`config.mk`:
```
export PLATFORM = ihp-sg13g2
export DESIGN_NAME = cpu64_l2_probe_ctrl
export DESIGN_NICKNAME = d
export VERILOG_FILES = /design/src/rtl/cpu64_l2_pkg.sv /design/src/rtl/cpu64_l2_prio_onehot.sv /design/src/rtl/cpu64_l2_probe_ctrl.sv
export SDC_FILE = /design/constraint.sdc
export NUM_CORES = 1
export LEC_CHECK = 0
export ABC_AREA = 1
export CORE_MARGIN = 24
export CORE_UTILIZATION = 36
export CTS_CLUSTER_DIAMETER = 200
export DETAILED_ROUTE_END_ITERATION = 10
export DONT_BUFFER_PORTS = 1
export SLEW_MARGIN = 20
export SYNTH_ARGS = -nofsm -noshare
export SYNTH_HDL_FRONTEND = slang
export SYNTH_SLANG_ARGS = --single-unit
```
`constraint.sdc`:
```
create_clock -name clk -period 3.8 [get_ports clk]
set_input_delay 0.38 -clock clk [delete_from_list [all_inputs] [get_ports clk]]
set_output_delay 0.38 -clock clk [all_outputs]
set_load 0.1 [all_outputs]
```
`src/rtl/cpu64_l2_pkg.sv`:
```
// Shared L2 definitions: TileLink C opcodes, probe cap encodings and
// the probe-controller state encoding.
package cpu64_l2_pkg;

  localparam logic [2:0] PROBE_ACK      = 3'd4;
  localparam logic [2:0] PROBE_ACK_DATA = 3'd5;

  localparam logic [1:0] TO_T = 2'd0;
  localparam logic [1:0] TO_B = 2'd1;
  localparam logic [1:0] TO_N = 2'd2;

  localparam logic [1:0] ST_IDLE   = 2'd0;
  localparam logic [1:0] ST_ACTIVE = 2'd1;
  localparam logic [1:0] ST_DONE   = 2'd2;

  function automatic logic is_probe_ack(input logic [2:0] op);
    return (op == PROBE_ACK) || (op == PROBE_ACK_DATA);
  endfunction

endpackage

```
`src/rtl/cpu64_l2_prio_onehot.sv`:
```
// Lowest-set-bit one-hot encoder: two's-complement isolate of the LSB.
module cpu64_l2_prio_onehot #(
  parameter int W = 4
) (
  input  logic [W-1:0] req_i,
  output logic [W-1:0] gnt_o
);

  assign gnt_o = req_i & (~req_i + W'(1));

endmodule

```
`src/rtl/cpu64_l2_probe_ctrl.sv`:
```
// Probe fan-out / ack collection for one L2 MSHR entry: issues B-channel
// probes one core at a time and retires C-channel ProbeAck(Data).
module cpu64_l2_probe_ctrl
  import cpu64_l2_pkg::*;
#(
  parameter int ADDR_W = 64,
  parameter int CORES  = 4,
  parameter int ID_W   = $clog2(CORES)
) (
  input  logic              clk,
  input  logic              rst,
  input  logic              start_i,
  input  logic [ADDR_W-1:0] start_addr_i,
  input  logic [CORES-1:0]  start_mask_i,
  input  logic [1:0]        start_cap_i,
  output logic              busy_o,
  output logic              set_probes_o,
  output logic [CORES-1:0]  probes_mask_o,
  output logic [CORES-1:0]  b_valid_o,
  input  logic [CORES-1:0]  b_ready_i,
  output logic [ADDR_W-1:0] b_addr_o,
  output logic [1:0]        b_param_o,
  input  logic              c_valid_i,
  output logic              c_ready_o,
  input  logic [2:0]        c_opcode_i,
  input  logic [ID_W-1:0]   c_source_i,
  output logic              probe_ack_o,
  output logic [ID_W-1:0]   probe_ack_id_o,
  output logic              dirty_o,
  output logic              err_o,
  output logic              done_o
);

  logic [1:0]        state_q, state_d;
  logic [CORES-1:0]  issue_q, issue_d;
  logic [CORES-1:0]  ack_q, ack_d;
  logic              dirty_q, dirty_d;
  logic [ADDR_W-1:0] addr_q;
  logic [1:0]        cap_q;
  logic [CORES-1:0]  mask_q;
  logic              busy_q, set_probes_q, probe_ack_q, err_q, done_q;
  logic [ID_W-1:0]   probe_ack_id_q;

  logic [CORES-1:0]  b_gnt;
  logic              b_fire, c_fire, c_hit;
  logic              start_acc, ack_pulse, err_pulse;

  cpu64_l2_prio_onehot #(.W(CORES)) u_prio (
    .req_i (issue_q),
    .gnt_o (b_gnt)
  );

  assign b_valid_o = (state_q == ST_ACTIVE) ? b_gnt : '0;
  assign c_ready_o = (state_q == ST_ACTIVE);
  assign b_fire    = |(b_valid_o & b_ready_i);
  assign c_fire    = c_valid_i & c_ready_o & is_probe_ack(c_opcode_i);
  // An ack only counts once its probe has left; same-cycle B handshake is too early.
  assign c_hit     = ack_q[c_source_i] & ~issue_q[c_source_i];

  always_comb begin
    state_d   = state_q;
    issue_d   = issue_q;
    ack_d     = ack_q;
    dirty_d   = dirty_q;
    start_acc = 1'b0;
    ack_pulse = 1'b0;
    err_pulse = 1'b0;
    case (state_q)
      ST_IDLE: begin
        if (start_i && !busy_q) begin
          start_acc = 1'b1;
          issue_d   = start_mask_i;
          ack_d     = start_mask_i;
          dirty_d   = 1'b0;
          state_d   = (|start_mask_i) ? ST_ACTIVE : ST_DONE;
        end
      end
      ST_ACTIVE: begin
        if (b_fire) issue_d = issue_q & ~b_gnt;
        if (c_fire) begin
          if (c_hit) begin
            ack_d[c_source_i] = 1'b0;
            ack_pulse         = 1'b1;
            if (c_opcode_i == PROBE_ACK_DATA) dirty_d = 1'b1;
          end else begin
            err_pulse = 1'b1;
          end
        end
        if (issue_d == '0 && ack_d == '0) state_d = ST_DONE;
      end
      ST_DONE: state_d = ST_IDLE;
      default: state_d = ST_IDLE;
    endcase
  end

  always_ff @(posedge clk or posedge rst) begin
    if (rst) begin
      state_q        <= ST_IDLE;
      issue_q        <= '0;
      ack_q          <= '0;
      dirty_q        <= 1'b0;
      addr_q         <= '0;
      cap_q          <= '0;
      mask_q         <= '0;
      busy_q         <= 1'b0;
      set_probes_q   <= 1'b0;
      probe_ack_q    <= 1'b0;
      probe_ack_id_q <= '0;
      err_q          <= 1'b0;
      done_q         <= 1'b0;
    end else begin
      state_q      <= state_d;
      issue_q      <= issue_d;
      ack_q        <= ack_d;
      dirty_q      <= dirty_d;
      set_probes_q <= start_acc;
      probe_ack_q  <= ack_pulse;
      err_q        <= err_pulse;
      done_q       <= (state_q == ST_DONE);
      // busy covers the done pulse cycle so a new start cannot overlap it
      busy_q       <= (state_d != ST_IDLE) || (state_q == ST_DONE);
      if (start_acc) begin
        addr_q <= start_addr_i;
        cap_q  <= start_cap_i;
        mask_q <= start_mask_i;
      end
      if (ack_pulse) probe_ack_id_q <= c_source_i;
    end
  end

  assign busy_o         = busy_q;
  assign set_probes_o   = set_probes_q;
  assign probes_mask_o  = mask_q;
  assign b_addr_o       = addr_q;
  assign b_param_o      = cap_q;
  assign probe_ack_o    = probe_ack_q;
  assign probe_ack_id_o = probe_ack_id_q;
  assign dirty_o        = dirty_q;
  assign err_o          = err_q;
  assign done_o         = done_q;

endmodule

```
`ihp-sg13g2_excerpts/config.mk`:
```
# Excerpt of ihp-sg13g2/config.mk
# The design's config.mk overrides what is set with ?=.
export DONT_USE_CELLS += \
sg13g2_lgcp_1 \
sg13g2_sighold \
sg13g2_slgcp_1 \
sg13g2_dfrbp_2
export CORE_MARGIN ?= 17.5
export PLACE_DENSITY ?= 0.65
export MIN_ROUTING_LAYER    ?= Metal2
export MAX_ROUTING_LAYER    ?= Metal5
```
`ihp-sg13g2_excerpts/tech.lef`:
```
# Excerpt of ihp-sg13g2/lef/sg13g2_tech.lef
LAYER Metal1
  TYPE ROUTING ;
  DIRECTION HORIZONTAL ;
  PITCH 0.42 ;
  WIDTH 0.16 ;
END Metal1
LAYER Metal2
  TYPE ROUTING ;
  DIRECTION VERTICAL ;
  PITCH 0.48 ;
  WIDTH 0.20 ;
END Metal2
LAYER Metal3
  TYPE ROUTING ;
  DIRECTION HORIZONTAL ;
  PITCH 0.42 ;
  WIDTH 0.20 ;
END Metal3
LAYER Metal4
  TYPE ROUTING ;
  DIRECTION VERTICAL ;
  PITCH 0.48 ;
  WIDTH 0.20 ;
END Metal4
LAYER Metal5
  TYPE ROUTING ;
  DIRECTION HORIZONTAL ;
  PITCH 0.42 ;
  WIDTH 0.20 ;
END Metal5
# Excerpt of ihp-sg13g2/lef/sg13g2_stdcell.lef
SITE CoreSite
  CLASS CORE ;
  SIZE 0.48 BY 3.78 ;
END CoreSite
```
`ihp-sg13g2_excerpts/setRC.tcl`:
```
# Excerpt of ihp-sg13g2/setRC.tcl
# kohm/um and pF/um, for estimates until the routed wires are extracted.
set_layer_rc -layer Metal2 -resistance 2.53519E-03 -capacitance 1.69121E-04
set_layer_rc -layer Metal3 -resistance 1.54329E-03 -capacitance 1.82832E-04
set_layer_rc -layer Metal4 -resistance 6.31424E-04 -capacitance 1.66454E-04
set_layer_rc -layer Metal5 -resistance 6.84051E-04 -capacitance 8.57431E-05
set_wire_rc -signal -resistance 2.07259E-03 -capacitance 1.73072E-04
set_wire_rc -clock -resistance 2.48603E-03 -capacitance 1.44812E-04
```
`ihp-sg13g2_excerpts/cells.lib`:
```
/* Excerpt of the cell library that the flow read, with its values unchanged. It holds, for a
   selection of cell families, the type with the most instances after synthesis of run 1. It also
   covers part of the worst setup path after synthesis of run 1. Some of that path's arcs have their
   delay table, in full. Further tables are examples, with their first few index points only.
   Everything else is left out. */
/* ihp-sg13g2/lib/sg13g2_stdcell_typ_1p20V_25C.lib */
library (sg13g2_stdcell_typ_1p20V_25C) {
  delay_model : table_lookup;
  capacitive_load_unit (1,pf);
  leakage_power_unit : "1pW";
  time_unit : "1ns";
  voltage_unit : "1V";
  input_threshold_pct_fall : 50;
  input_threshold_pct_rise : 50;
  nom_temperature : 25;
  nom_voltage : 1.2;
  output_threshold_pct_fall : 50;
  output_threshold_pct_rise : 50;
  slew_lower_threshold_pct_fall : 20;
  slew_lower_threshold_pct_rise : 20;
  slew_upper_threshold_pct_fall : 80;
  slew_upper_threshold_pct_rise : 80;
  operating_conditions (sg13g2_stdcell_typ_1p20V_25C) {
    process : 1;
    temperature : 25;
    voltage : 1.2;
  }
  lu_table_template (TIMING_DELAY_7x7ds1) {
    variable_1 : input_net_transition;
    variable_2 : total_output_net_capacitance;
  }
  power_lut_template (passive_POWER_7x1ds1) {
    variable_1 : input_transition_time;
  }
  cell (sg13g2_dfrbpq_1) {
    area : 48.9888;
    cell_leakage_power : 510.516;
    pin (Q) {
      direction : "output";
      function : "IQ";
      timing () {
        related_pin : "CLK";
        timing_sense : non_unate;
        timing_type : rising_edge;
        cell_rise (TIMING_DELAY_7x7ds1) {
          index_1 ("0.0186, 0.0966, 0.174, 0.3294, 0.6408, 1.263, 2.5074");
          index_2 ("0.001, 0.0234, 0.039, 0.0648, 0.108, 0.18, 0.3");
          values ( \
            "0.156312, 0.221556, 0.264872, 0.336742, 0.456284, 0.655461, 0.98727", \
            "0.193883, 0.259702, 0.303134, 0.374646, 0.494267, 0.693571, 1.02603", \
            "0.219552, 0.28525, 0.328671, 0.400172, 0.519756, 0.718981, 1.05283", \
            "0.258003, 0.323679, 0.367198, 0.438686, 0.558207, 0.75734, 1.0894", \
            "0.313349, 0.378983, 0.422406, 0.494019, 0.613563, 0.812697, 1.14462", \
            "0.389671, 0.455303, 0.498808, 0.570266, 0.689911, 0.889149, 1.22102", \
            "0.492522, 0.55849, 0.601935, 0.673454, 0.793027, 0.992345, 1.32417" \
          );
        }
      }
    }
    pin (CLK) {
      direction : "input";
      capacitance : 0.00276968;
      internal_power () {
        rise_power (passive_POWER_7x1ds1) {
          index_1 ("0.0186, 0.0966, 0.174");
          values ( \
            "0.0110468, 0.0106605, 0.0106869" \
          );
        }
      }
    }
    pin (D) {
      direction : "input";
      capacitance : 0.00141962;
    }
    pin (RESET_B) {
      direction : "input";
      capacitance : 0.00508666;
    }
    ff (IQ,IQN) {
      clear : "RESET_B'";
      clocked_on : "CLK";
      next_state : "D";
    }
  }
  cell (sg13g2_inv_1) {
    area : 5.4432;
    cell_leakage_power : 63.0032;
    pin (Y) {
      direction : "output";
      function : "!(A)";
    }
    pin (A) {
      direction : "input";
      capacitance : 0.00286745;
    }
  }
  cell (sg13g2_mux2_1) {
    area : 18.144;
    cell_leakage_power : 246.339;
    pin (X) {
      direction : "output";
      function : "(!S*A0)+(S*A1)";
    }
    pin (A0) {
      direction : "input";
      capacitance : 0.00278055;
    }
    pin (A1) {
      direction : "input";
      capacitance : 0.00288461;
    }
    pin (S) {
      direction : "input";
      capacitance : 0.00505031;
    }
  }
  cell (sg13g2_nand2_1) {
    area : 7.2576;
    cell_leakage_power : 81.2456;
    pin (Y) {
      direction : "output";
      function : "!(A*B)";
      timing () {
        related_pin : "A";
        timing_sense : negative_unate;
        timing_type : combinational;
        cell_rise (TIMING_DELAY_7x7ds1) {
          index_1 ("0.0186, 0.0966, 0.174, 0.3294, 0.6408, 1.263, 2.5074");
          index_2 ("0.001, 0.0234, 0.039, 0.0648, 0.108, 0.18, 0.3");
          values ( \
            "0.022718, 0.0868603, 0.130096, 0.20142, 0.320847, 0.520133, 0.85146", \
            "0.0437056, 0.129513, 0.174291, 0.246105, 0.365471, 0.565524, 0.89649", \
            "0.0541793, 0.163308, 0.213434, 0.287968, 0.407899, 0.606988, 0.938816", \
            "0.0673349, 0.215685, 0.278617, 0.36541, 0.493274, 0.695091, 1.0268", \
            "0.0822709, 0.29173, 0.37664, 0.49014, 0.644312, 0.865312, 1.20561", \
            "0.0964593, 0.388683, 0.511224, 0.665425, 0.871485, 1.1448, 1.53076", \
            "0.10454, 0.507495, 0.681373, 0.905076, 1.19194, 1.56387, 2.05647" \
          );
        }
      }
    }
    pin (A) {
      direction : "input";
      capacitance : 0.00288593;
    }
    pin (B) {
      direction : "input";
      capacitance : 0.00297812;
    }
  }
  cell (sg13g2_nor2_1) {
    area : 7.2576;
    cell_leakage_power : 82.9235;
    pin (Y) {
      direction : "output";
      function : "!(A+B)";
    }
    pin (A) {
      direction : "input";
      capacitance : 0.00304068;
    }
    pin (B) {
      direction : "input";
      capacitance : 0.00291906;
    }
  }
  cell (sg13g2_nor3_1) {
    area : 9.072;
    pin (Y) {
      direction : "output";
      function : "!(A+B+C)";
      timing () {
        related_pin : "C";
        timing_sense : negative_unate;
        timing_type : combinational;
        cell_rise (TIMING_DELAY_7x7ds1) {
          index_1 ("0.0186, 0.0966, 0.174, 0.3294, 0.6408, 1.263, 2.5074");
          index_2 ("0.001, 0.0234, 0.039, 0.0648, 0.108, 0.18, 0.3");
          values ( \
            "0.05497, 0.255903, 0.392517, 0.618077, 0.995398, 1.62475, 2.67217", \
            "0.079928, 0.28532, 0.42247, 0.648649, 1.02742, 1.6559, 2.70405", \
            "0.0963977, 0.315647, 0.452484, 0.678887, 1.0568, 1.68655, 2.73439", \
            "0.11943, 0.375461, 0.516709, 0.74326, 1.12112, 1.75048, 2.79877", \
            "0.152682, 0.473243, 0.633798, 0.873176, 1.25466, 1.88333, 2.93113", \
            "0.200094, 0.611651, 0.809913, 1.09075, 1.50509, 2.14683, 3.19143", \
            "0.268871, 0.802406, 1.05985, 1.41127, 1.91209, 2.6306, 3.7215" \
          );
        }
      }
    }
    pin (A) {
      direction : "input";
      capacitance : 0.00301098;
    }
    pin (B) {
      direction : "input";
      capacitance : 0.00302226;
    }
    pin (C) {
      direction : "input";
      capacitance : 0.00289876;
    }
  }
}
```
**Word level (Yosys, flattened, before mapping)**

Cells that the tools add are included.

- $add $sub $neg: 1
- $lt $le $gt $ge: 2
- Eq/ne operators: 8
- Mux-type cells: 32
- Bitwise gates (word level): 11
- Reduce and logical (&&, ||, !) cells: 15

Operators by type and width:

| kind | count |
|---|---|
| 2-to-1 mux 4 bit | 7 |
| bitwise AND 4 bit | 4 |
| case mux 4 bit (2 select lines) | 2 |
| 2-to-1 mux 1 bit | 15 |
| NOT 4 bit | 3 |
| zero test 4 bit | 2 |
| OR reduction 4 bit | 2 |
| equality test 3 bit, second input constant | 2 |
| 2-to-1 mux 2 bit | 3 |
| != test 2 x 1 -> 1 bit, second input constant | 3 |
| AND reduction 5 bit | 1 |
| adder 4 x 1 -> 4 bit, second input constant | 1 |
| binary-select mux 1 bit (select 2 bit) | 2 |
| case mux 2 bit (2 select lines) | 1 |
| nonzero test 2 bit | 2 |
| bitwise AND 1 bit | 3 |
| logical AND 1 bit | 3 |
| less-than comparator 2 x 3 -> 1 bit, second input constant | 1 |
| demux 1 bit (select 2 bit) | 1 |
| equality test 2 x 1 -> 1 bit, second input constant | 1 |
| equality test 2 bit, second input constant | 1 |
| >= comparator 2 x 1 -> 1 bit, second input constant | 1 |
| zero test 2 bit | 1 |
| logical OR 1 bit | 2 |
| other kinds (5) | 5 |

- Register bits: 88
- Input bits: 83
- Output and inout port bits: 83
- Word-level logic and storage cells: 82

**Logic depth before layout (Yosys ltp)**

Gate-level depths: netlist of run 1.

- Depth in word-level cells: 15
- Gate-level depth with buffers: 12
- Gate-level depth less buffers: 12

**Modules after synthesis**

A second synthesis of run 1 with hierarchy kept.

- Cell total of the unflattened synthesis: 293
- Area, all modules: 6738.5 um^2

By module, submodules not included:

| module | times used | cells each | area each (um^2) | seq. area each (um^2) |
|---|---|---|---|---|
| cpu64_l2_probe_ctrl | 1 | 284 | 6651.4 | 4311.0 |
| cpu64_l2_prio_onehot | 1 | 9 | 87.1 | 0.0 |

**Least setup slack after synthesis of run 1**

No wires, ideal clock.

- Path kind: register to register
- Start: register state_q[0]
- End: register state_q[0]
- Setup time: 0.121 ns
- Arrival: 1.879 ns
- Required time: 3.679 ns
- Path slack: 1.800 ns
- Cell stages (with the launch flop): 12
- Buffers on the path: 0
- Period minus slack after synthesis: 2.000 ns
- Cell sequence: dfrbpq_1 inv_1 nor2_2 inv_2 nor3_1 nand2_1 nand3_1 nand3_1 nor2_1 nand2_1 nand2_1 nand2_1

- Cells in the longest elaborated chain, start to end: 10
- Elaborated cells between the ends (all ways): 17
- Classes of those cells: 1 x eq/ne; 8 x mux; 3 x bitwise; 5 x reduce/logical

Ends and longest elaborated chain:

| what | RTL line | RTL |
|---|---|---|
| start: declaration | cpu64_l2_probe_ctrl.sv:34 | `logic [1:0] state_q, state_d;` |
| start signal: assignment | cpu64_l2_probe_ctrl.sv:112 | `state_q <= state_d;` |
| equality test 2 x 1 -> 1 bit | cpu64_l2_probe_ctrl.sv:53 | `assign b_valid_o = (state_q == ST_ACTIVE) ? b_gnt : '0;` |
| 2-to-1 mux 4 bit | cpu64_l2_probe_ctrl.sv:53 |  |
| net b_valid_o[1] | cpu64_l2_probe_ctrl.sv:19 | `output logic [CORES-1:0] b_valid_o,` |
| bitwise AND 4 bit | cpu64_l2_probe_ctrl.sv:55 | `assign b_fire = \|(b_valid_o & b_ready_i);` |
| OR reduction 4 bit | cpu64_l2_probe_ctrl.sv:55 |  |
| 2-to-1 mux 4 bit | cpu64_l2_probe_ctrl.sv:79 | `if (b_fire) issue_d = issue_q & ~b_gnt;` |
| 2-to-1 mux 4 bit | cpu64_l2_probe_ctrl.sv:68 | `case (state_q)` |
| zero test 4 bit | cpu64_l2_probe_ctrl.sv:89 | `if (issue_d == '0 && ack_d == '0) state_d = ST_DONE;` |
| logical AND 1 bit | cpu64_l2_probe_ctrl.sv:89 |  |
| 2-to-1 mux 2 bit | cpu64_l2_probe_ctrl.sv:89 |  |
| case mux 2 bit (2 select lines) | cpu64_l2_probe_ctrl.sv:68 |  |
| net state_d[0] | cpu64_l2_probe_ctrl.sv:34 |  |

The timed path passes the listed nets, and every way through them passes these cells. The select of a mux whose other input is x is not followed.
A chain may end at the register's enable or synchronous reset.

**Worst setup path after layout of run 1**

- Start: register state_q[0]
- End: output b_valid_o[3]

- Cells in the longest elaborated chain, start to end: 2

Ends and longest elaborated chain:

| what | RTL line |
|---|---|
| equality test 2 x 1 -> 1 bit | cpu64_l2_probe_ctrl.sv:53 |
| 2-to-1 mux 4 bit | cpu64_l2_probe_ctrl.sv:53 |
| end: declaration | cpu64_l2_probe_ctrl.sv:19 |

No other way between the ends.

**The excerpt's cells in the synthesized netlist of run 1**

Cells by type:

| library cell | count | area of all instances (um^2) |
|---|---|---|
| dfrbpq_1 | 88 | 4311.0 |
| mux2_1 | 66 | 1197.5 |
| nand2_1 | 33 | 239.5 |
| inv_1 | 20 | 108.9 |
| nor2_1 | 17 | 123.4 |
| nor3_1 | 5 | 45.4 |
| types not in the excerpt (17) | 57 | 546.1 |
| all cells | 286 | 6571.7 |

**Worst setup path after synthesis of run 1, arc by arc**

No wires, ideal clock.

- Path kind: register to register
- Launch clock arrival: 0.0000 ns

Arc by arc:

| library cell | arc | edges | slew at the input (ns) | output load (pF) | cell delay (ns) |
|---|---|---|---|---|---|
| dfrbpq_1 | CLK to Q | rise to rise | 0.0000 | 0.0089 | 0.1704 |
| inv_1 | A to Y | rise to fall | 0.0475 | 0.0055 | 0.0395 |
| nor2_2 | B to Y | fall to rise | 0.0286 | 0.0173 | 0.0846 |
| inv_2 | A to Y | rise to fall | 0.0897 | 0.0175 | 0.0617 |
| nor3_1 | C to Y | fall to rise | 0.0444 | 0.1029 | 0.9616 |
| nand2_1 | A to Y | rise to fall | 1.2817 | 0.0029 | 0.1700 |
| nand3_1 | C to Y | fall to rise | 0.1662 | 0.0064 | 0.1004 |
| nand3_1 | A to Y | rise to fall | 0.0734 | 0.0031 | 0.0752 |
| nor2_1 | A to Y | fall to rise | 0.0596 | 0.0058 | 0.0836 |
| nand2_1 | A to Y | rise to fall | 0.0700 | 0.0028 | 0.0539 |
| nand2_1 | A to Y | fall to rise | 0.0386 | 0.0029 | 0.0341 |
| nand2_1 | A to Y | rise to fall | 0.0583 | 0.0014 | 0.0437 |

- Arrival: 1.8787 ns
- Required time: 3.6790 ns
- Path slack: 1.8003 ns

==> results of run 1 <==
[power breakdown]
part	internal (mW)	total (mW)	switching, mW
logic	0.333	0.639	0.306
registers	1.87	3.43	1.56
clock network	0.323	0.561	0.237
[layer usage]
metal,vias up,part of all wire (%)
Metal1,1115,-
Metal2,1030,52
Metal3,21,47
Metal4,0,0.82
Metal5,-,0
[cell usage in the layout, fill, tap and decap left out]
master,netlist,routed
dfrbpq_1,88,88
mux2_1,66,66
nand2_1,33,33
buf_1,8,29
inv_1,20,28
nor2_1,17,17
buf_8,1,16
nand3_1,12,12
o21ai_1,9,9
a21oi_1,6,6
nor3_1,5,5
nor2b_1,3,3
nor2_2,3,3
inv_2,3,3
nand4_1,2,2
a21oi_2,2,2
nand2b_1,2,2
nor3_2,1,1
nor2b_2,1,1
a22oi_1,1,1
nor4_1,1,1
and2_1,1,1
buf_4,0,1
[state kept, by name, summed over array words and instances (netlist names)]
name,count
b_param_o,2
issue_q,4
probes_mask_o,4
state_q,2
probe_ack_id_o,2
busy_o,1
dirty_o,1
ack_q,4
b_addr_o,64
err_o,1
probe_ack_o,1
set_probes_o,1
done_o,1
[cell families (layout without fill, tap and decap cells)]
logic type / count (synthesis) / after routing
AOI/OAI and AO/OA: 18 / 18
and+or+nand+nor: 81 / 81
muxes: 66 / 66
buffers and inverters: 33 / 77
DFF: 88 / 88
[how the worst min path moves through the flow]
stage	start	to	cells past startpoint
finish	c_source_i[0]	probe_ack_id_o[0]$_DFFE_PP0P_	2
global route	start_addr_i[10]	b_addr_o[10]$_DFFE_PP0P_	1
CTS	c_source_i[0]	probe_ack_id_o[0]$_DFFE_PP0P_	2
detailed placement	state_q[0]$_DFF_PP0_	done_o$_DFF_PP0_	1
global placement	state_q[0]$_DFF_PP0_	done_o$_DFF_PP0_	1
floorplan	state_q[0]$_DFF_PP0_	done_o$_DFF_PP0_	1
[area by class of cell]
| cell class | instances | area, um^2 | share of cell area (%) |
|---|---|---|---|
| Clock inverter | 8 | 43.55 | 0.6110 |
| Clock buffer | 17 | 391.9 | 5.499 |
| Multi-Input combinational cell | 165 | 2039 | 28.62 |
| Inverter | 23 | 130.6 | 1.833 |
| Timing Repair Buffer | 29 | 210.5 | 2.953 |
| Sequential cell | 88 | 4311 | 60.49 |
==> results.cfg, run 1 <==
[synthesis]
synth.area.top_cells = dfrbpq_1 66%, mux2_1 18%, nand2_1 3.6%
yosys_warnings = 1
yosysSeqAreaShare_pct = 65.60
synth_compound_area_share_pct = 2.678
synth_top_area_share_pct = 65.60
yosys.area_share.simple_pct = 10.13
yosysTopAreaCell = dfrbpq_1
ys_seq_elements = 88
yosysUniqueCellTypes = 23
yosysMostFrequentCell = dfrbpq_1
synth_area_um2 = 6572
synth_comb_area_leader = multiplexers
synth_xor_area_share_pct = 0
synth_ff_type = dfrbpq_1
synth_mux_area_share_pct = 18.22
synth_common_cells = 88 x dfrbpq_1, 66 x mux2_1, 33 x nand2_1
syn_nets = 369
syn_inst = 286
syn_avg_cell_area_um2 = 22.98

[route]
wl_per_cell_um = 43.01
drt_first_pass_iters = 4
via_per_inst = 6.564
postRouteAntennaNets = 0
first_iter_violations = 141
routed-wl-metal3_um = 6730
route.metal4.wl_um = 117
wl_um = 14190
drc = 0
metal2Wirelength_um = 7344
num_vias = 2166

[floorplan]
core_area_um2 = 17840
start_util_pct = 36.83
die_h_um = 183.1
boundaryPins = 166
die-width_um = 183.1
rows = 35
tap_cells = 0
die_area_um2 = 33530

[grt]
gr-total-overflow = 0
grt_pass1_vias = 2325
grt_usage_pct = 5.717
top_usage_layer = Metal2
use_metal3_pct = 9.630
grt_pass1_wl_um = 20130
antenna_found_initial = 0
grtUsagemetal2_pct = 13.66
use_metal4_pct = 0
grt_max_degree = 17

[setup_path]
r2r_slack_ns = 2.17
reg2reg_to = b_addr_o[34]$_DFFE_PP0P_
crit_fanout = 7
critical_path_required_ns = 3.42
endpoint_kind = primary output
critPathSlowestCell = nor2_1
cp-endpoint = b_valid_o[3]
r2r-start = busy_o$_DFF_PP0_
start_kind = flip-flop
cp_data_arrival_time_ns = 1.48
cp_top_family = simple AND/OR/NAND/NOR gates
cpPeakStageDelay_ns = 0.67
path_cells = inv_1 > nor2_2 > nand2_1 > nor2_1
path_buf_inv = 1
cp_num_cells = 4
crit_start = state_q[0]$_DFF_PP0_
worstSetupPathType = reg2out
reg2reg_depth = 6

[layout]
nets = 407
finish.utilization_pct = 39.94
area_growth_pct = 8.448
fin_area_um2 = 7127
final_layout_size_suffix_gt1_share_pct = 8.182
fin_cells = 330
final.fill_count = 1046
num_antenna_cells = 0

[clock_network]
cts_max_level = 4
clk_latency_ns = 0.33
cts.sinks = 88
hold_buffers = 0
cts-root-buf = buf_4
cts_setup_buffers = 0
ctsResizeCount = 0
cts_buffers = 17
cts_tree = done
cts.clk_slew.worst_paths_ns = 0.04
clock_path_buffers = 2

[sta]
final.setup.tns_ns = 0
relSlewSlack_pct = 64.93
fin_skew_ns = 0.003506
setup_viol = 0
max_clock_freq_mhz = 538.7
grt_setup_unrepaired = false
worst_pin_slew_ns = 0.8793
slew_violations = 0
hold_violations = 0
final.setup.worst_slack_ns = 1.944
fin_crit_sh_pct = 48.85
drv_fanout = 1
min_period_ns = 1.856
fin_hold_ws_ns = 0.1587

[flow_run]
maxCapViolations = 0

[status]
run_status = complete, but fails checks
violations = fanout limit

[place]
dp_slack_ns = 2.148
place_inst = 305
port_buffers = 0
place_congestion = 0.5830
dp_hpwl_um = 11670
place_area_um2 = 6692

[pwr]
p_leak_nw = 716.2
ir_drop_v = 0.004804
power_mw = 4.631
p_per_area_nw_per_um2 = 649.8

[min_path]
hold_class = in2reg
(Power assumes the default switching activity.)
==> run 2, diff against run 1 <==
--- a/config.mk
+++ b/config.mk
@@ -5,7 +5,7 @@
 export SDC_FILE = /design/constraint.sdc
 export NUM_CORES = 1
 export LEC_CHECK = 0
-export ABC_AREA = 1
+export ABC_AREA = 0
 export CORE_MARGIN = 24
 export CORE_UTILIZATION = 36
 export CTS_CLUSTER_DIAMETER = 200
==> constraint.sdc (replaced) <==
create_clock -name clk -period 1.7 [get_ports clk]
set_input_delay 0.17 -clock clk [delete_from_list [all_inputs] [get_ports clk]]
set_output_delay 0.17 -clock clk [all_outputs]
set_load 0.1 [all_outputs]
==> results.cfg, run 2 <==
[setup_path]
path_cells = nand2b_2 > inv_8 > buf_1 > buf_1
reg2reg_depth = 5
critPathSlowestCell = buf_1
cpPeakStageDelay_ns = 0.39
cpMostUsedCell = buf_1
start_kind = flip-flop
endpoint_kind = primary output
worstSetupPathType = reg2out
cp_num_cells = 4
path_buf_inv = 3
crit_fanout = 8
critical_path_required_ns = 1.53
cp_data_arrival_time_ns = 1.33
cp_top_family = buffers and inverters

[clock_network]
cts_tree = done
clock_path_buffers = 2
cts.sinks = 88
cts-root-buf = buf_4
cts.clk_slew.worst_paths_ns = 0.03
cts_setup_buffers = 0
cts_max_level = 4
clk_latency_ns = 0.33
ctsResizeCount = 0
cts_buffers = 17
hold_buffers = 73

[synthesis]
yosysTopAreaCell = dfrbpq_1
synth_area_um2 = 6675
syn_inst = 271
synth_ff_type = dfrbpq_1
syn_avg_cell_area_um2 = 24.63
ys_seq_elements = 88
synth_top_area_share_pct = 64.58
synth_common_cells = 88 x dfrbpq_1, 67 x mux2_1, 15 x o21ai_1
yosys_warnings = 1
synth.area.top_cells = dfrbpq_1 65%, mux2_1 18%, o21ai_1 2.0%
yosysSeqAreaShare_pct = 64.58
yosysUniqueCellTypes = 31
syn_nets = 354
yosysMostFrequentCell = dfrbpq_1

[route]
drt_first_pass_iters = 4
drc = 0
wl_um = 16250
num_vias = 2493
wl_per_cell_um = 41.13
via_per_inst = 6.311
first_iter_violations = 116
postRouteAntennaNets = 0

[floorplan]
die-width_um = 184.2
tap_cells = 0
rows = 35
boundaryPins = 166
die_area_um2 = 33920
start_util_pct = 37.14
die_h_um = 184.2
core_area_um2 = 17970

[min_path]
hold_class = in2reg
whs_path_depth = 3

[pwr]
seqPwrFrac_pct = 71.8
ir_drop_v = 0.005901
power.share.switching_pct = 45.34
power_mw = 10.67
intPower_mw = 5.834
p_per_area_nw_per_um2 = 1269
pwr-share-clk_pct = 11.8
p_switching_mw = 4.840
comb_power_share_pct = 16.4
p_leak_nw = 670.0

[grt]
use_metal4_pct = 0
grt_max_degree = 17
gr-total-overflow = 0
grt_usage_pct = 6.515
grtUsagemetal2_pct = 16.23
use_metal3_pct = 10.46
antenna_found_initial = 0
grt_pass1_vias = 2798
top_usage_layer = Metal2
grt_pass1_wl_um = 23780

[sta]
relSlewSlack_pct = 81.37
slew_violations = 0
grt_setup_unrepaired = false
worst_pin_slew_ns = 0.4671
max_clock_freq_mhz = 665.9
final.setup.tns_ns = 0
fin_skew_ns = 0.003721
drv_fanout = 1
min_period_ns = 1.502
setup_viol = 0
fin_crit_sh_pct = 88.34
hold_violations = 0

[layout]
area_growth_pct = 26.04
final_layout_size_suffix_gt1_share_pct = 8.354
mostFrequentLayoutCells = 88 x dfrbpq_1, 73 x dlygate4sd3_1, 67 x mux2_1, 29 x buf_1, 21 x inv_1
final_common_cell = dfrbpq_1
nets = 472
largest_register_ffs = 64
num_antenna_cells = 0

[place]
place_congestion = 0.5779
dp_hpwl_um = 11830
port_buffers = 0

[status]
run_status = complete, but fails checks
violations = fanout limit

[flow_run]
maxCapViolations = 0
[run 2: cell types whose count changed in the layout (fill, tap and decap cells not counted), moves of 3 or more]
cell	change
nand2_1	-21
inv_1	-7
dlygate4sd3_1	+73
nand4_1	+4
nor2b_1	+4
nand3_1	-6
nor2_1	-9
a21o_1	+3
o21ai_1	+6
buf_2	+8
[run 2: worst register-to-register path, stage delays in order (launching register included)]
cell and delay (ns):
dfrbpq_1 0.20, nor4_1 0.21, buf_2 0.20, buf_4 0.16, buf_1 0.22, mux2_1 0.21
[run 2: cell families after synthesis]
| kind of cell | share of synthesized area, % |
|---|---|
| flip-flops | 64.58 |
| buffers and inverters | 4.403 |
| multiplexers | 18.21 |
| AND/OR/NAND/NOR | 8.644 |
| AO/OA/AOI/OAI | 4.158 |
[run 2: final timing paths]
path	from	end	slack, ns
worst max-delay path	state_q[1]$_DFF_PP0_	c_ready_o	0.20
worst min-delay path	c_source_i[0]	err_o$_DFF_PP0_	0.02
worst max register to register	state_q[0]$_DFF_PP0_	b_addr_o[41]$_DFFE_PP0P_	0.39
worst min register to register	state_q[0]$_DFF_PP0_	done_o$_DFF_PP0_	0.29
max in group asynchronous	rst	busy_o$_DFF_PP0_	1.16
min in group asynchronous	rst	b_addr_o[63]$_DFFE_PP0P_	0.03
[run 2: cell type report]
type	instances	area, um^2
Fill cell	975	9558
Sequential cell	88	4311
Multi-Input combinational cell	156	2081
Timing Repair Buffer	111	1490
Clock buffer	17	391.9
Inverter	15	96.16
Clock inverter	8	43.55
[run 2: layer usage]
metal / routed length [um] / vias up
Metal1: - / 1264
Metal2: 8726 / 1212
Metal3: 7413 / 17
Metal4: 106 / 0
Metal5: 0 / -
[run 2: per-stage QoR]
stage	area (um^2)	util (%)	hold WS, ns	worst slack (ns)	std cells
after floorplan	6688	-	0.2594	0.1960	271
after global placement	6786	37.76	0.2691	0.4371	297
after detailed placement	6786	37.76	0.2814	0.3749	297
after CTS	8413	46.81	0.007142	0.1706	395
after global routing	8413	46.81	0.006018	0.09631	395
final	8413	46.81	0.01763	0.1982	395
[run 2: power by group through the flow]
| stage | logic [mW] | registers (mW) | clock network [mW] |
|---|---|---|---|
| 6_report | 1.76 | 7.66 | 1.26 |
| 5_1_grt | 1.92 | 7.79 | 1.37 |
| 4_1_cts | 1.75 | 7.70 | 1.30 |
| 3_5_place_dp | 1.64 | 7.72 | 0 |
| 3_3_place_gp | 1.59 | 7.72 | 0 |
| 2_1_floorplan | 1.43 | 7.48 | 0 |
==> run 3, diff against run 2 <==
--- a/config.mk
+++ b/config.mk
@@ -6,11 +6,13 @@
 export NUM_CORES = 1
 export LEC_CHECK = 0
 export ABC_AREA = 0
+export BUFFER_PORTS_ARGS = -buffer_cell sg13g2_buf_4
 export CORE_MARGIN = 24
 export CORE_UTILIZATION = 36
 export CTS_CLUSTER_DIAMETER = 200
 export DETAILED_ROUTE_END_ITERATION = 10
-export DONT_BUFFER_PORTS = 1
+export PLACE_DENSITY = 0.72
+export SKIP_CTS_REPAIR_TIMING = 1
 export SLEW_MARGIN = 20
 export SYNTH_ARGS = -nofsm -noshare
 export SYNTH_HDL_FRONTEND = slang
==> results.cfg, run 3 (same netlist as run 2, synthesis figures left out) <==
[min_path]
whs_path_depth = 3
hold_end = err_o$_DFF_PP0_
min-delay-start = c_opcode_i[2]
hold_class = in2reg

[place]
place_area_um2 = 9195
place_inst = 462
place_congestion = 0.5943
dp_hpwl_um = 13340
port_buffers = 165

[pwr]
power_mw = 11.75
p_switching_mw = 4.997
power.share.switching_pct = 42.54
intPower_mw = 6.749
p_per_area_nw_per_um2 = 1149
p_leak_nw = 587.7
ir_drop_v = 0.009265
seqPwrFrac_pct = 38.9
comb_power_share_pct = 50.4
pwr-share-clk_pct = 10.6

[layout]
final_layout_size_suffix_gt1_share_pct = 37.28
final.fill_count = 889
seq_area_um2 = 4311
fin_area_um2 = 10220
final_common_cell = buf_4
nets = 600
num_antenna_cells = 0
fin_cells = 523
area_growth_pct = 53.09
largest_register_ffs = 64
multiInputGateArea_um2 = 2081
mostFrequentLayoutCells = 168 x buf_4, 88 x dfrbpq_1, 67 x mux2_1, 36 x dlygate4sd3_1, 32 x buf_1

[grt]
grt_max_degree = 17
gr-total-overflow = 0
grt_pass1_vias = 3059
grt_usage_pct = 6.398
antenna_found_initial = 0
grt_pass1_wl_um = 23590

[sta]
worst_pin_slew_ns = 0.2445
min_period_ns = 1.390
fin_crit_sh_pct = 81.75
final.setup.tns_ns = 0
drv_fanout = 1
grt_setup_unrepaired = false
max_clock_freq_mhz = 719.6
slew_violations = 0
hold_violations = 0
fin_skew_ns = 0.005017
relSlewSlack_pct = 90.25
setup_viol = 0

[setup_path]
cpPeakStageDelay_ns = 0.21
reg2reg_to = b_addr_o[16]$_DFFE_PP0P_
critPathSlowestCell = buf_4
cp_data_arrival_time_ns = 1.22
critical_path_required_ns = 1.53
reg2reg_depth = 5
start_kind = flip-flop
r2r-start = state_q[0]$_DFF_PP0_
r2r_slack_ns = 0.48
crit_fanout = 8
crit_start = state_q[1]$_DFF_PP0_
path_cells = nand2b_2 > buf_1 > nor4_2 > buf_4
worstSetupPathType = reg2out
endpoint_kind = primary output

[floorplan]
die_area_um2 = 33920
die_h_um = 184.2
start_util_pct = 37.14
die-width_um = 184.2
boundaryPins = 166
rows = 35
tap_cells = 0
core_area_um2 = 17970

[clock_network]
clock_path_buffers = 2
cts.sinks = 88
cts_max_level = 4
clk_latency_ns = 0.33
cts-root-buf = buf_4
cts_tree = done
cts_buffers = 17
cts.clk_slew.worst_paths_ns = 0.03

[flow_run]
maxCapViolations = 0

[route]
wl_um = 16590
postRouteAntennaNets = 0
drt_first_pass_iters = 4
via_per_inst = 5.484
num_vias = 2868
drc = 0
first_iter_violations = 159
wl_per_cell_um = 31.72

[status]
run_status = complete, but fails checks
violations = fanout limit
[run 3: power groups by stage]
stage / logic, mW / registers, mW / clock network, mW
floorplan: 1.43 / 7.48 / 0
global placement: 5.86 / 4.59 / 0
detailed placement: 5.92 / 4.60 / 0
CTS: 5.92 / 4.59 / 1.29
global route: 6.17 / 4.66 / 1.37
finish: 5.92 / 4.57 / 1.25
[run 3: worst max path at each step]
stage                                    end  slack, ns  depth (start not counted)
floorplan                       b_valid_o[2]       0.20                          3
global route                    b_valid_o[3]       0.22                          4
detailed placement  b_addr_o[12]$_DFFE_PP0P_       0.40                          7
CTS                             b_valid_o[3]       0.28                          4
finish                          b_valid_o[3]       0.31                          4
global placement    b_addr_o[10]$_DFFE_PP0P_       0.43                          7
[run 3: metal layers]
layer	routed length (um)	vias up	global-route usage [%]	share of wire (%)
Metal3	7414	34	10.39	45
Metal5	0	-	0	0
Metal4	313	0	0.06645	1.9
Metal1	-	1522	-	-
Metal2	8864	1312	15.72	53
[run 3: layout make-up]
| type | instances | share of cell area [%] |
|---|---|---|
| Sequential cell | 88 | 42.19 |
| Timing Repair Buffer | 239 | 32.24 |
| Inverter | 15 | 0.9411 |
| Clock buffer | 17 | 3.835 |
| Clock inverter | 8 | 0.4261 |
| Multi-Input combinational cell | 156 | 20.37 |
[run 3: per-stage QoR]
stage               utilization, %  hold WS [ns]  worst slack (ns)
floorplan                        -        0.2594            0.1960
global placement             51.17        0.2742            0.4278
global route                 56.86     0.0003769            0.2190
finish                       56.86       0.02807            0.3103
CTS                          53.59      0.006426            0.2792
detailed placement           51.17        0.2778            0.3979
[run 3: critical path, delay by kind of cell, from the launching register on]
| family | cells | cell delay (ns) |
|---|---|---|
| buf+inv | 2 | 0.39 |
| flops | 1 | 0.18 |
| simple gates | 2 | 0.32 |
